This design was run with modified .lib files in place of the original ASAP7 PDK's. Gate delays, capacitances and power were changed (see the excerpt below), so these are not the results of the original ASAP7. The PDK's .lef, .gds and wire RC files are unchanged.

### src/rtl/ifetch_unit.sv
// Instruction fetch stage: owns the fetch PC, addresses the one-cycle-latency ROM and pairs
// its data with the matching PC for decode. Supports stall, redirect, halt/resume and a counter.
module ifetch_unit #(
    parameter logic [31:0] RESET_PC  = 32'h0000_0000,
    parameter logic [31:0] HALT_INST = 32'h0000_006F
) (
    input  logic        clk,
    input  logic        rst,
    input  logic        stall,
    input  logic        redirect,
    input  logic [31:0] redirect_pc,
    input  logic        resume,
    output logic [13:0] imem_addr,
    input  logic [31:0] imem_dout,
    output logic [31:0] inst,
    output logic [31:0] inst_pc,
    output logic        inst_valid,
    output logic        halted,
    output logic [31:0] fetch_cnt,
    output logic        misalign_err
);

    localparam logic [31:0] NOP = 32'h0000_0013;

    typedef enum logic [1:0] {StBoot, StRun, StHalt} state_e;

    state_e      state_q, state_d;
    logic [31:0] pc_f_q, pc_f_d;
    logic [31:0] pc_d_q, pc_d_d;
    logic [31:0] cnt_q, cnt_d;
    logic        mis_q, mis_d;
    logic [31:0] target;
    logic        misaligned;

    assign target     = {redirect_pc[31:2], 2'b00};
    assign misaligned = (redirect_pc[1:0] != 2'b00);

    always_ff @(posedge clk) begin
        if (rst) begin
            state_q <= StBoot;
            pc_f_q  <= RESET_PC;
            pc_d_q  <= RESET_PC;
            cnt_q   <= 32'd0;
            mis_q   <= 1'b0;
        end else begin
            state_q <= state_d;
            pc_f_q  <= pc_f_d;
            pc_d_q  <= pc_d_d;
            cnt_q   <= cnt_d;
            mis_q   <= mis_d;
        end
    end

    always_comb begin
        state_d = state_q;
        pc_f_d  = pc_f_q;
        pc_d_d  = pc_d_q;
        cnt_d   = cnt_q;
        mis_d   = mis_q;

        // Redirect-cycle instructions still count; squashing them is downstream's job.
        if (inst_valid && !stall) begin
            cnt_d = cnt_q + 32'd1;
        end

        case (state_q)
            StBoot: begin
                pc_d_d  = pc_f_q;
                pc_f_d  = pc_f_q + 32'd4;
                state_d = StRun;
            end
            StRun: begin
                if (redirect) begin
                    pc_d_d = target;
                    pc_f_d = target + 32'd4;
                    mis_d  = mis_q | misaligned;
                end else if (!stall) begin
                    // PCs freeze on halt so resume re-fetches from halt PC + 4.
                    if (inst == HALT_INST) begin
                        state_d = StHalt;
                    end else begin
                        pc_d_d = pc_f_q;
                        pc_f_d = pc_f_q + 32'd4;
                    end
                end
            end
            StHalt: begin
                if (redirect) begin
                    pc_d_d  = target;
                    pc_f_d  = target + 32'd4;
                    mis_d   = mis_q | misaligned;
                    state_d = StRun;
                end else if (resume) begin
                    pc_d_d  = pc_f_q;
                    pc_f_d  = pc_f_q + 32'd4;
                    state_d = StRun;
                end
            end
            default: state_d = StBoot;
        endcase
    end

    always_comb begin
        inst_valid   = (state_q == StRun);
        halted       = (state_q == StHalt);
        inst         = inst_valid ? imem_dout : NOP;
        inst_pc      = pc_d_q;
        fetch_cnt    = cnt_q;
        misalign_err = mis_q;

        // Stall re-reads the held word so no instruction hold register is needed.
        imem_addr = pc_f_q[15:2];
        if (state_q != StBoot) begin
            if (redirect) begin
                imem_addr = target[15:2];
            end else if (state_q == StRun && stall) begin
                imem_addr = pc_d_q[15:2];
            end
        end
    end

endmodule

### config.mk
export PLATFORM = asap7
export DESIGN_NAME = ifetch_unit
export DESIGN_NICKNAME = d
export VERILOG_FILES = /design/src/rtl/ifetch_unit.sv
export SDC_FILE = /design/constraint.sdc
export NUM_CORES = 1
export LEC_CHECK = 0
export ABC_AREA = 1
export BC_NLDM_LIB_FILES = /design/modified/asap7sc7p5t_AO_RVT_FF_nldm_211120.lib /design/modified/asap7sc7p5t_INVBUF_RVT_FF_nldm_220122.lib /design/modified/asap7sc7p5t_OA_RVT_FF_nldm_211120.lib /design/modified/asap7sc7p5t_SIMPLE_RVT_FF_nldm_211120.lib /design/modified/asap7sc7p5t_SEQ_RVT_FF_nldm_220123.lib
export BUFFER_PORTS_ARGS = -buffer_cell BUFx2_ASAP7_75t_R
export CORE_UTILIZATION = 50
export CORNER = BC
export DETAILED_ROUTE_END_ITERATION = 16
export PLACE_DENSITY = 0.77
export SLEW_MARGIN = 20
export SYNTH_ARGS = -nofsm -noshare
export SYNTH_HDL_FRONTEND = slang
export SYNTH_SLANG_ARGS = --single-unit
### constraint.sdc
# times in ps, capacitances in fF
create_clock -name clk -period 480 [get_ports clk]
set_clock_uncertainty 10 [all_clocks]
set_input_delay 72 -clock clk [delete_from_list [all_inputs] [get_ports clk]]
set_output_delay 72 -clock clk [all_outputs]
set_load 2 [all_outputs]
### asap7_excerpts/config.mk
# Excerpt of asap7/config.mk
# The design's config.mk overrides what is set with ?=.
export DONT_USE_CELLS          = *x1p*_ASAP7* *xp*_ASAP7*
export DONT_USE_CELLS          += SDF* ICG*
export MIN_ROUTING_LAYER       ?= M2
export MIN_CLK_ROUTING_LAYER   ?= M4
export MAX_ROUTING_LAYER       ?= M7
### asap7_excerpts/tech.lef
# Excerpt of asap7/lef/asap7_tech_1x_201209.lef
LAYER M2
  TYPE ROUTING ;
  DIRECTION HORIZONTAL ;
  WIDTH 0.018 ;
  PITCH 0.045 0.036 ;
END M2
LAYER M3
  TYPE ROUTING ;
  DIRECTION VERTICAL ;
  PITCH 0.036 ;
  WIDTH 0.018 ;
END M3
LAYER M4
  TYPE ROUTING ;
  DIRECTION HORIZONTAL ;
  PITCH 0.048 ;
  WIDTH 0.024 ;
END M4
LAYER M5
  TYPE ROUTING ;
  DIRECTION VERTICAL ;
  PITCH 0.048 ;
  WIDTH 0.024 ;
END M5
LAYER M6
  TYPE ROUTING ;
  DIRECTION HORIZONTAL ;
  PITCH 0.064 ;
  WIDTH 0.032 ;
END M6
LAYER M7
  TYPE ROUTING ;
  DIRECTION VERTICAL ;
  PITCH 0.064 ;
  WIDTH 0.032 ;
  TYPE ROUTING ;
  DIRECTION VERTICAL ;
END M7
# Excerpt of asap7/lef/asap7sc7p5t_28_R_1x_220121a.lef
SITE asap7sc7p5t
  CLASS CORE ;
  SIZE 0.054 BY 0.270 ;
END asap7sc7p5t
### asap7_excerpts/setRC.tcl
# Excerpt of asap7/setRC.tcl
# Resistance in kohm and capacitance in fF, per um of wire. Final timing uses extracted values instead.
set_layer_rc -layer M2 -resistance 4.62311E-02 -capacitance 1.84542E-01
set_layer_rc -layer M3 -resistance 3.63251E-02 -capacitance 1.53955E-01
set_layer_rc -layer M4 -resistance 2.03083E-02 -capacitance 1.89434E-01
set_layer_rc -layer M5 -resistance 1.93005E-02 -capacitance 1.71593E-01
set_layer_rc -layer M6 -resistance 1.18619E-02 -capacitance 1.76146E-01
set_layer_rc -layer M7 -resistance 1.25311E-02 -capacitance 1.47030E-01
set_wire_rc -signal -resistance 3.23151E-02 -capacitance 1.73323E-01
set_wire_rc -clock -resistance 5.13971E-02 -capacitance 1.44549E-01
### asap7_excerpts/modified/cells.lib
/* Modified .lib (not the original ASAP7 values) */
/* Excerpt of the modified library that the flow read. Cells: for some kinds of gate, the type with
   the most instances after synthesis. Some cells of the worst setup path after synthesis are
   included. Delay tables are given for some arcs of that path, cut to the rows and columns near its
   slews and loads. Where several tables fit an arc's edges, the slowest sets its delay; tables that
   set no delay on this path are left out. The other tables are samples, cut to their first index
   points. All files have the units and conditions of the first. Everything else is left out. */
/* /design/modified/asap7sc7p5t_AO_RVT_FF_nldm_211120.lib (modified) */
library (asap7sc7p5t_AO_RVT_FF_nldm_211120) {
  delay_model : table_lookup;
  capacitive_load_unit (1,ff);
  leakage_power_unit : "1pW";
  time_unit : "1ps";
  voltage_unit : "1V";
  nom_voltage : 0.77;
  lu_table_template (delay_template_7x7_x1) {
    variable_1 : input_net_transition;
    variable_2 : total_output_net_capacitance;
  }
  power_lut_template (power_template_7x7_x1) {
    variable_1 : input_transition_time;
    variable_2 : total_output_net_capacitance;
  }
  cell (AO21x1_ASAP7_75t_R) {
    area : 0.08748;
    leakage_power () {
      value : 87.7562;
    }
    pin (Y) {
      direction : output;
      function : "(A1 * A2) + (B)";
      max_capacitance : 46.08;
      internal_power () {
        related_pin : "B";
        when : "(!A1 * !A2)";
        rise_power (power_template_7x7_x1) {
          index_1 ("5, 10");
          index_2 ("0.72, 1.44, 2.88");
          values ( \
            "0.124563, 0.130423, 0.135505", \
            "0.118582, 0.123404, 0.128664" \
          );
        }
      }
    }
    pin (A1) {
      direction : input;
      capacitance : 0.589008;
    }
    pin (A2) {
      direction : input;
      capacitance : 0.602464;
    }
    pin (B) {
      direction : input;
      capacitance : 0.60274;
    }
  }
  cell (AOI211x1_ASAP7_75t_R) {
    area : 0.17496;
    pin (Y) {
      direction : output;
      function : "(!A1 * !B * !C) + (!A2 * !B * !C)";
      max_capacitance : 46.08;
      timing () {
        related_pin : "A2";
        timing_sense : negative_unate;
        timing_type : combinational;
        cell_fall (delay_template_7x7_x1) {
          index_1 ("10, 20, 40");
          index_2 ("0.72, 1.44, 2.88");
          values ( \
            "7.7433, 9.62034, 13.1243", \
            "9.56922, 11.3934, 14.9732", \
            "12.2347, 14.579, 18.6283" \
          );
        }
      }
    }
    pin (A1) {
      direction : input;
      capacitance : 0.869981;
    }
    pin (A2) {
      direction : input;
      capacitance : 0.94715;
    }
    pin (B) {
      direction : input;
      capacitance : 0.926319;
    }
    pin (C) {
      direction : input;
      capacitance : 1.0067;
    }
  }
  cell (AOI21x1_ASAP7_75t_R) {
    area : 0.11664;
    pin (Y) {
      direction : output;
      function : "(!A1 * !B) + (!A2 * !B)";
      max_capacitance : 23.04;
      timing () {
        related_pin : "B";
        timing_sense : negative_unate;
        timing_type : combinational;
        when : "(A1 * !A2)";
        cell_rise (delay_template_7x7_x1) {
          index_1 ("10, 20");
          index_2 ("1.44, 2.88, 5.76");
          values ( \
            "6.57756, 8.81934, 13.2451", \
            "8.31282, 10.7291, 15.1748" \
          );
        }
      }
    }
    pin (A1) {
      direction : input;
      capacitance : 1.1778;
    }
    pin (A2) {
      direction : input;
      capacitance : 1.03528;
    }
    pin (B) {
      direction : input;
      capacitance : 1.17954;
    }
  }
}
/* /design/modified/asap7sc7p5t_INVBUF_RVT_FF_nldm_220122.lib (modified) */
library (asap7sc7p5t_INVBUF_RVT_FF_nldm_211120) {
  lu_table_template (delay_template_7x7_x1) {
    variable_1 : input_net_transition;
    variable_2 : total_output_net_capacitance;
  }
  cell (BUFx2_ASAP7_75t_R) {
    area : 0.0729;
    leakage_power () {
      value : 72.1922;
    }
    pin (Y) {
      direction : output;
      function : "A";
      max_capacitance : 92.16;
      timing () {
        related_pin : "A";
        timing_sense : positive_unate;
        timing_type : combinational;
        cell_rise (delay_template_7x7_x1) {
          index_1 ("5, 10, 20, 40");
          index_2 ("2.88, 5.76, 11.52");
          values ( \
            "15.7516, 20.0168, 28.0872", \
            "17.3492, 21.6169, 29.6859", \
            "20.1762, 24.4331, 32.5009", \
            "24.1114, 28.3823, 36.5271" \
          );
        }
      }
    }
    pin (A) {
      direction : input;
      capacitance : 0.513567;
    }
  }
  cell (INVx1_ASAP7_75t_R) {
    area : 0.04374;
    leakage_power () {
      value : 45.6627;
    }
    pin (Y) {
      direction : output;
      function : "!A";
      max_capacitance : 46.08;
      timing () {
        related_pin : "A";
        timing_sense : negative_unate;
        timing_type : combinational;
        cell_rise (delay_template_7x7_x1) {
          index_1 ("5, 10");
          index_2 ("0.72, 1.44");
          values ( \
            "3.39772, 4.68966", \
            "4.36463, 5.78979" \
          );
        }
      }
    }
    pin (A) {
      direction : input;
      capacitance : 0.656367;
    }
  }
}
/* /design/modified/asap7sc7p5t_OA_RVT_FF_nldm_211120.lib (modified) */
library (asap7sc7p5t_OA_RVT_FF_nldm_211120) {
  lu_table_template (delay_template_7x7_x1) {
    variable_1 : input_net_transition;
    variable_2 : total_output_net_capacitance;
  }
  cell (OA21x2_ASAP7_75t_R) {
    area : 0.10206;
    leakage_power () {
      value : 116.025;
    }
    pin (Y) {
      direction : output;
      function : "(A1 * B) + (A2 * B)";
      max_capacitance : 92.16;
      timing () {
        related_pin : "A1";
        timing_sense : positive_unate;
        timing_type : combinational;
        cell_rise (delay_template_7x7_x1) {
          index_1 ("5, 10, 20");
          index_2 ("1.44, 2.88, 5.76");
          values ( \
            "17.9893, 20.9, 25.8856", \
            "19.6702, 22.5816, 27.5634", \
            "22.893, 25.7744, 30.746" \
          );
        }
      }
    }
    pin (A1) {
      direction : input;
      capacitance : 0.674009;
    }
    pin (A2) {
      direction : input;
      capacitance : 0.706854;
    }
    pin (B) {
      direction : input;
      capacitance : 0.69359;
    }
  }
}
/* /design/modified/asap7sc7p5t_SIMPLE_RVT_FF_nldm_211120.lib (modified) */
library (asap7sc7p5t_SIMPLE_RVT_FF_nldm_250407) {
  lu_table_template (delay_template_7x7) {
    variable_1 : input_net_transition;
    variable_2 : total_output_net_capacitance;
  }
  power_lut_template (power_template_7x7) {
    variable_1 : input_transition_time;
    variable_2 : total_output_net_capacitance;
  }
  cell (AND3x1_ASAP7_75t_R) {
    area : 0.08748;
    cell_leakage_power : 50.941;
    leakage_power () {
      value : 50.941;
    }
    pin (Y) {
      direction : output;
      function : "(A * B * C)";
      max_capacitance : 46.08;
      timing () {
        related_pin : "A";
        timing_sense : positive_unate;
        timing_type : combinational;
        cell_rise (delay_template_7x7) {
          index_1 ("5, 10, 20");
          index_2 ("0.72, 1.44");
          values ( \
            "15.5534, 18.0812", \
            "16.7933, 19.3071", \
            "19.2512, 21.7781" \
          );
        }
      }
    }
    pin (A) {
      direction : input;
      capacitance : 0.627189;
    }
    pin (B) {
      direction : input;
      capacitance : 0.587949;
    }
    pin (C) {
      direction : input;
      capacitance : 0.6196;
    }
  }
  cell (NAND2x1_ASAP7_75t_R) {
    area : 0.08748;
    cell_leakage_power : 89.0878;
    leakage_power () {
      value : 89.0878;
    }
    pin (Y) {
      direction : output;
      function : "(!A) + (!B)";
      max_capacitance : 46.08;
      timing () {
        related_pin : "A";
        timing_sense : negative_unate;
        timing_type : combinational;
        cell_rise (delay_template_7x7) {
          index_1 ("5, 10");
          index_2 ("0.72, 1.44");
          values ( \
            "6.5917, 8.29362", \
            "7.98488, 9.69697" \
          );
        }
      }
      internal_power () {
        related_pin : "B";
        rise_power (power_template_7x7) {
          index_1 ("5, 10");
          index_2 ("0.72, 1.44, 2.88");
          values ( \
            "0.173525, 0.189719, 0.204536", \
            "0.158265, 0.172315, 0.188657" \
          );
        }
      }
    }
    pin (A) {
      direction : input;
      capacitance : 1.00345;
    }
    pin (B) {
      direction : input;
      capacitance : 1.00491;
    }
  }
  cell (NOR2x1_ASAP7_75t_R) {
    area : 0.08748;
    cell_leakage_power : 46.7904;
    leakage_power () {
      value : 46.7904;
    }
    pin (Y) {
      direction : output;
      function : "(!A * !B)";
      max_capacitance : 46.08;
      timing () {
        related_pin : "A";
        timing_sense : negative_unate;
        timing_type : combinational;
        cell_rise (delay_template_7x7) {
          index_1 ("5, 10");
          index_2 ("0.72, 1.44");
          values ( \
            "7.13901, 9.12662", \
            "8.42133, 10.4724" \
          );
        }
      }
    }
    pin (A) {
      direction : input;
      capacitance : 1.18749;
    }
    pin (B) {
      direction : input;
      capacitance : 1.20357;
    }
  }
  cell (OR4x1_ASAP7_75t_R) {
    area : 0.10206;
    cell_leakage_power : 77.1678;
    leakage_power () {
      value : 77.1678;
    }
    pin (Y) {
      direction : output;
      function : "(A) + (B) + (C) + (D)";
      max_capacitance : 46.08;
      timing () {
        related_pin : "A";
        timing_sense : positive_unate;
        timing_type : combinational;
        cell_rise (delay_template_7x7) {
          index_1 ("5, 10, 20");
          index_2 ("0.72, 1.44");
          values ( \
            "5.94077, 7.16738", \
            "6.7896, 8.01769", \
            "7.95969, 9.21226" \
          );
        }
      }
    }
    pin (A) {
      direction : input;
      capacitance : 0.683207;
    }
    pin (B) {
      direction : input;
      capacitance : 0.638191;
    }
    pin (C) {
      direction : input;
      capacitance : 0.636827;
    }
    pin (D) {
      direction : input;
      capacitance : 0.655661;
    }
  }
  cell (TIELOx1_ASAP7_75t_R) {
    area : 0.04374;
    cell_leakage_power : 1.26447;
    leakage_power () {
      value : 1.26447;
    }
    pin (L) {
      direction : output;
      function : "0";
    }
  }
  cell (XOR2x2_ASAP7_75t_R) {
    area : 0.16038;
    cell_leakage_power : 126.176;
    leakage_power () {
      value : 126.176;
    }
    pin (Y) {
      direction : output;
      function : "(A * !B) + (!A * B)";
      max_capacitance : 92.16;
      timing () {
        related_pin : "A";
        timing_sense : non_unate;
        timing_type : combinational;
        cell_rise (delay_template_7x7) {
          index_1 ("5, 10, 20");
          index_2 ("1.44, 2.88, 5.76");
          values ( \
            "19.2461, 21.4001, 25.0668", \
            "20.4687, 22.6261, 26.2921", \
            "22.5949, 24.7541, 28.4223" \
          );
        }
      }
    }
    pin (A) {
      direction : input;
      capacitance : 1.11533;
    }
    pin (B) {
      direction : input;
      capacitance : 1.21155;
    }
  }
}
/* /design/modified/asap7sc7p5t_SEQ_RVT_FF_nldm_220123.lib (modified) */
library (asap7sc7p5t_SEQ_RVT_FF_nldm_220123) {
  lu_table_template (delay_template_7x7) {
    variable_1 : input_net_transition;
    variable_2 : total_output_net_capacitance;
  }
  power_lut_template (passive_power_template_7x1) {
    variable_1 : input_transition_time;
  }
  cell (DFFHQNx1_ASAP7_75t_R) {
    area : 0.2916;
    leakage_power () {
      value : 213.991;
    }
    pin (QN) {
      direction : output;
      function : "IQN";
      max_capacitance : 46.08;
      timing () {
        related_pin : "CLK";
        timing_sense : non_unate;
        timing_type : rising_edge;
        cell_rise (delay_template_7x7) {
          index_1 ("5, 10");
          index_2 ("0.72, 1.44");
          values ( \
            "22.2782, 24.4769", \
            "23.3163, 25.4887" \
          );
        }
      }
    }
    pin (CLK) {
      direction : input;
      capacitance : 0.642072;
      internal_power () {
        when : "(!D * !QN)";
        fall_power (passive_power_template_7x1) {
          index_1 ("5, 10");
          values ( \
            "0.569352, 0.564756" \
          );
        }
      }
    }
    pin (D) {
      direction : input;
      capacitance : 0.76426;
    }
    ff (IQN,IQNN) {
      clocked_on : "CLK";
      next_state : "!D";
    }
  }
}
The following results are with the modified .lib, not the original.
# Word level (Yosys, flattened, before mapping)
# Cells that the tools add are included.
[word_totals]
reg_bits = 99
inputBits = 69
output_inout_bits = 113
wordCells = 51
[op_classes]
add_sub_neg = 3
n_eq_ne = 9
n_mux = 22
bitwise_logic = 1
n_reduce_logical = 11
[op_table]
columns = ["operator", "count"]
rows = [
  ["32-bit 2-to-1 mux", 11],
  ["32-bit one-hot mux with 3 select lines", 2],
  ["32-bit by 3-bit adder with 32-bit output (second input constant)", 2],
  ["14-bit 2-to-1 mux", 3],
  ["32-bit by 1-bit adder with 32-bit output (second input constant)", 1],
  ["32-bit by 7-bit == test with 1-bit output (second input constant)", 1],
  ["2-bit 2-to-1 mux", 5],
  ["3-bit != test (second input constant)", 3],
  ["4-bit AND reduction", 2],
  ["2-bit one-hot mux with 3 select lines", 1],
  ["2-bit != test (second input constant)", 2],
  ["2-bit nonzero test", 2],
  ["3-bit nonzero test", 1],
  ["2-bit by 1-bit == test with 1-bit output (second input constant)", 1],
  ["2-bit == test (second input constant)", 1],
  ["1-bit logical AND", 2],
  ["2-bit logical NOT", 1],
  ["2-bit by 1-bit != test with 1-bit output (second input constant)", 1],
  ["2-bit AND reduction", 1],
  ["2-bit OR reduction", 1],
  ["1-bit logical NOT", 1],
  ["1-bit OR", 1],
]

# Depth between registers and ports, before layout
[depth]
depth_word = 7
mapped_depth = 14

# Worst setup path before layout
# Ideal clock, no wire load.
[synth_timing]
path_type = "input to output"
start = "in redirect"
end = "out imem_addr[11]"
arrival_time_ps = 188.4
required_ps = 398.0
setup_slack_ps = 209.6
path_stages = 6
n_path_buf = 4
path_cell_list = "BUFx2 BUFx2 BUFx2 BUFx2 AOI211x1 AOI21x1"
[synth_between]
elab_chain_len = 2
[synth_lines]
columns = ["item", "line_no", "rtl"]
rows = [
  ["start: declaration", "10", "input logic redirect,"],
  ["14-bit 2-to-1 mux", "114", "if (redirect) begin"],
  ["14-bit 2-to-1 mux", "113", "if (state_q != StBoot) begin"],
  ["end: declaration", "13", "output logic [13:0] imem_addr,"],
]
# No other way between the ends.

# Worst setup path in the final report
[layout_timing]
start = "reg state_q[0]"
end = "out imem_addr[8]"
[layout_between]
elab_chain_len = 5
word_cells_on_any_way = 6
classes_between = "eq/ne: 1; mux: 3; reduce/logical: 2"
[layout_lines]
columns = ["item", "line_no", "rtl"]
rows = [
  ["start: declaration", "27", "state_e state_q, state_d;"],
  ["start signal: assignment", "40", "state_q <= StBoot;"],
  ["start signal: assignment", "46", "state_q <= state_d;"],
  ["2-bit by 1-bit == test with 1-bit output", "116", "end else if (state_q == StRun && stall) begin"],
  ["1-bit logical AND", "116", ""],
  ["14-bit 2-to-1 mux", "116", ""],
  ["14-bit 2-to-1 mux", "114", ""],
  ["14-bit 2-to-1 mux (*)", "113", ""],
]
# Every way passes the cells marked *; elsewhere a longest branch is shown, timed or not.

# The excerpt's cells in the synthesized netlist
[synth_cell_usage]
columns = ["cell_type", "count", "total_area_um2"]
rows = [
  ["INVx1", 269, 11.766],
  ["NAND2x1", 167, 14.609],
  ["AO21x1", 148, 12.947],
  ["AOI21x1", 131, 15.280],
  ["DFFHQNx1", 95, 27.702],
  ["OR4x1", 81, 8.267],
  ["BUFx2", 66, 4.811],
  ["NOR2x1", 36, 3.149],
  ["AND3x1", 32, 2.799],
  ["AOI211x1", 17, 2.974],
  ["OA21x2", 17, 1.735],
  ["XOR2x2", 10, 1.604],
  ["TIELOx1", 1, 0.044],
  ["types not in the excerpt (18)", 131, 16.009],
  ["all cells", 1201, 123.697],
]

# Worst setup path after synthesis, arc by arc
# Ideal clock, no wire load.
[synth_path_start]
path_type = "input to output"
input_arrival_ps = 72.0
[synth_path_arcs]
columns = ["cell_type", "arc", "edges", "input_slew_ps", "fanout", "load_fF", "cell_delay_ps", "t_out_ps"]
rows = [
  ["BUFx2", "A -> Y", "rise -> rise", 0.0, 6, 4.02, 15.8, 87.8],
  ["BUFx2", "A -> Y", "rise -> rise", 15.5, 10, 6.89, 24.8, 112.6],
  ["BUFx2", "A -> Y", "rise -> rise", 24.3, 10, 7.41, 27.6, 140.2],
  ["BUFx2", "A -> Y", "rise -> rise", 26.1, 10, 7.64, 28.3, 168.5],
  ["AOI211x1", "A2 -> Y", "rise -> fall", 26.8, 1, 1.18, 11.7, 180.2],
  ["AOI21x1", "B -> Y", "fall -> rise", 14.3, 1, 2.00, 8.2, 188.4],
]
[synth_path_end]
arrival_time_ps = 188.4
required_ps = 398.0
setup_slack_ps = 209.6

The following results are with the modified .lib, not the original.
==> out/metrics.yaml <==
worst_setup_path:
  crit_required_ps: 398
  r2r_start: "state_q[0]$_SDFFE_PP0P_"
  critPathMaxFanout: 20
  r2r_cells: 10
  critPathLaunchType: "register"
  reg2reg_to: "pc_f_q[15]$_SDFFE_PP0P_"
  cp-end-kind: "primary output"
  critPathArrivalTime_ps: 288
  r2r_slack_ps: 172
  critPathKind: "register to primary output"
cts:
  cts_buffers: 9
  clock_sinks: 95
  cts-root-buf: "BUFx4"
  clk_pin_slew_ps: 34
  cts_hold_buffers: 0
  cts_tree: "done"
  cts_resized: 0
  post-cts-setup-buffer-count: 0
  clock_path_buffers: 2
  h-tree-depth: 3
  insertion_delay_ps: 57
grt:
  grt-ovfl-total: 0
  grt_pass1_wl_um: 4690
  grt_max_degree: 84
  grtUsageTotal_pct: 11.16
  grt_pass1_vias: 9908
routing:
  viasPerCell: 7.332
  wl_um: 2959
  dr_wl_m3_um: 1429
  route.m4.wl_um: 402
  drc: 0
  drtIter0Drc: 163
  via_count: 10540
  dr.pass1.iters: 4
  wl_per_cell_um: 2.059
  drtAntennaViolNets: 0
  wl_m2_um: 1037
die:
  die_area_um2: 314.3
  die_x_um: 17.73
  rows: 57
  num_io_pins: 182
  fp.dieH_um: 17.73
  floorplan.initialDensity_pct: 51.33
  core_area_um2: 241.0
timing:
  finalCriticalPeriod_ps: 370.2
  max-slew-margin-rel_pct: 43.11
  post-route-period-util_pct: 77.13
  finalMaxSlewViolations: 0
  tightest_slew_ps: 182.0
  final-hold-violation-count: 0
  finalWorstSetupSlack_ps: 109.8
  timing.setup.tns_ps: 0
  max_freq_ghz: 2.701
  setup_viol: 0
  rsz0062_at_grt: "false"
power:
  powerDensity_nw_per_um2: 5642
  power_leakage_nw: 92.97
  ir_drop_uv: 2368
logic_synthesis:
  ys_warn_count: 1
  ys_seq_area_share_pct: 22.40
  ys_seq_elements: 95
  yosys.cell_types.count: 31
  netlist_area_um2: 123.7
  synthCells: 1201
  synth_area_per_cell_um2: 0.1030
hold_path:
  hold_start: "fetch_cnt[1]$_SDFFE_PP0P_"
  hold-path-cell-count: 1
  hold_end: "fetch_cnt[1]$_SDFFE_PP0P_"
  holdCritPathClass: "register to register"
run:
  drv_cap: 0
placed_design:
  gp_congestion: 0.5905
  io_buffers: 179
  pre_cts_slack_ps: 148.1
  post_dp_cell_area_um2: 134.5
  place_hpwl_um: 2221
layout:
  drive_above_1_share_pct: 21.16
  regArea_um2: 27.70
  finalNetCount: 1387
  mostFrequentLayoutCell: "INVx1"
  multiInputGateArea_um2: 77.39
  final_cell_mix: "INVx1, BUFx2, NAND2x1"
  antennaDiodeCount: 0
  final_area_um2: 137.5
  area_growth_pct: 11.17
  n_fill_cell: 1340
outcome:
  status: "complete, no violations"
-- critical path, stage by stage (launching register included) --
cell	delay, ps
DFFHQNx1	44
INVx2	11
NAND2x2	22
INVx2	6
NAND2x1	6
INVx1	18
OA21x2	25
INVx1	45
NOR2x1	21
AOI21x1	7
BUFx2	17
-- logic make-up after synthesis --
family,after synthesis,share of synthesized area (%)
AOI/OAI and AO/OA,355,32.06
xor gates and xnor gates,11,1.426
buffers and inverters,353,15.00
DFF,95,22.40
other,1,0.03536
and+or+nand+nor,386,29.08
-- routing by layer --
metal,part of all wire [%],up-vias,GRT usage [%]
M2,35,5528,24.30
M3,48,740,22.98
M6,0,0,0
M4,14,107,4.405
M1,-,4157,-
M5,3.0,4,2.531
M7,0,-,0
-- flip-flops by register name, indices dropped and copies added, names as in the netlist --
signal and flops:
pc_f_q 30, fetch_cnt 32, inst_pc 30, misalign_err 1
state_q 2
-- stage by stage --
stage	utilization (%)	hold slack [ps]	std cells	power, mW
detailed placement	55.80	14.79	1421	0.5609
global placement	55.67	14.54	1420	0.5571
finish	57.06	15.62	1437	0.7759
floorplan	-	13.84	1202	0.5008
CTS	57.06	15.39	1437	0.7752
global route	57.06	16.84	1437	0.7984
-- area by class of cell --
cell class              count  area share, %
clock inverters             7          1.537
repair buffers            185          10.17
flip-flops and latches     95          20.14
well taps                 114          2.417
inverters                 273          8.726
clock buffers               9         0.6679
multi-input cells         752          56.28
tie cells                   2        0.06361
-- synthesized netlist by cell type --
master | count | share of area, %
XOR2x2 | 10 | 1.3
OAI21x1 | 10 | 0.94
AO31x2 | 10 | 1.9
XNOR2x2 | 1 | 0.13
NAND2x1 | 167 | 12
OR4x1 | 81 | 6.7
INVx1 | 269 | 9.5
OR3x1 | 13 | 0.92
AOI22x1 | 11 | 1.3
INVx2 | 4 | 0.19
DFFHQNx1 | 95 | 22
TIELOx1 | 1 | 0.035
AO22x1 | 5 | 0.53
AOI21x1 | 131 | 12
AOI211x1 | 17 | 2.4
AND2x4 | 1 | 0.12
NOR2x2 | 1 | 0.12
BUFx2 | 66 | 3.9
OR5x1 | 18 | 1.7
AO32x1 | 3 | 0.28
BUFx3 | 5 | 0.35
AOI221x1 | 3 | 0.50
OA21x2 | 17 | 1.4
OR2x2 | 29 | 2.1
BUFx6f | 9 | 1.1
NAND2x2 | 4 | 0.47
AND3x1 | 32 | 2.3
AO21x1 | 148 | 10
AND2x2 | 2 | 0.14
NOR2x1 | 36 | 2.5
NAND3x1 | 2 | 0.26
-- power breakdown --
group          switching (mW)  total (mW)  internal [mW]  leakage, nW
clock                   0.154       0.223         0.0687         1.89
combinational           0.167       0.278          0.111         69.0
sequential             0.0217       0.275          0.253         22.1
-- worst max path at each step --
stage / start / end / depth (start not counted)
2_1_floorplan: redirect / imem_addr[11] / 6
3_3_place_gp: redirect / imem_addr[8] / 6
3_5_place_dp: redirect / imem_addr[8] / 6
4_1_cts: state_q[0]$_SDFFE_PP0P_ / imem_addr[8] / 10
5_1_grt: state_q[0]$_SDFFE_PP0P_ / imem_addr[8] / 10
6_report: state_q[0]$_SDFFE_PP0P_ / imem_addr[8] / 10
No activity file was read; power rests on OpenSTA's default activity.
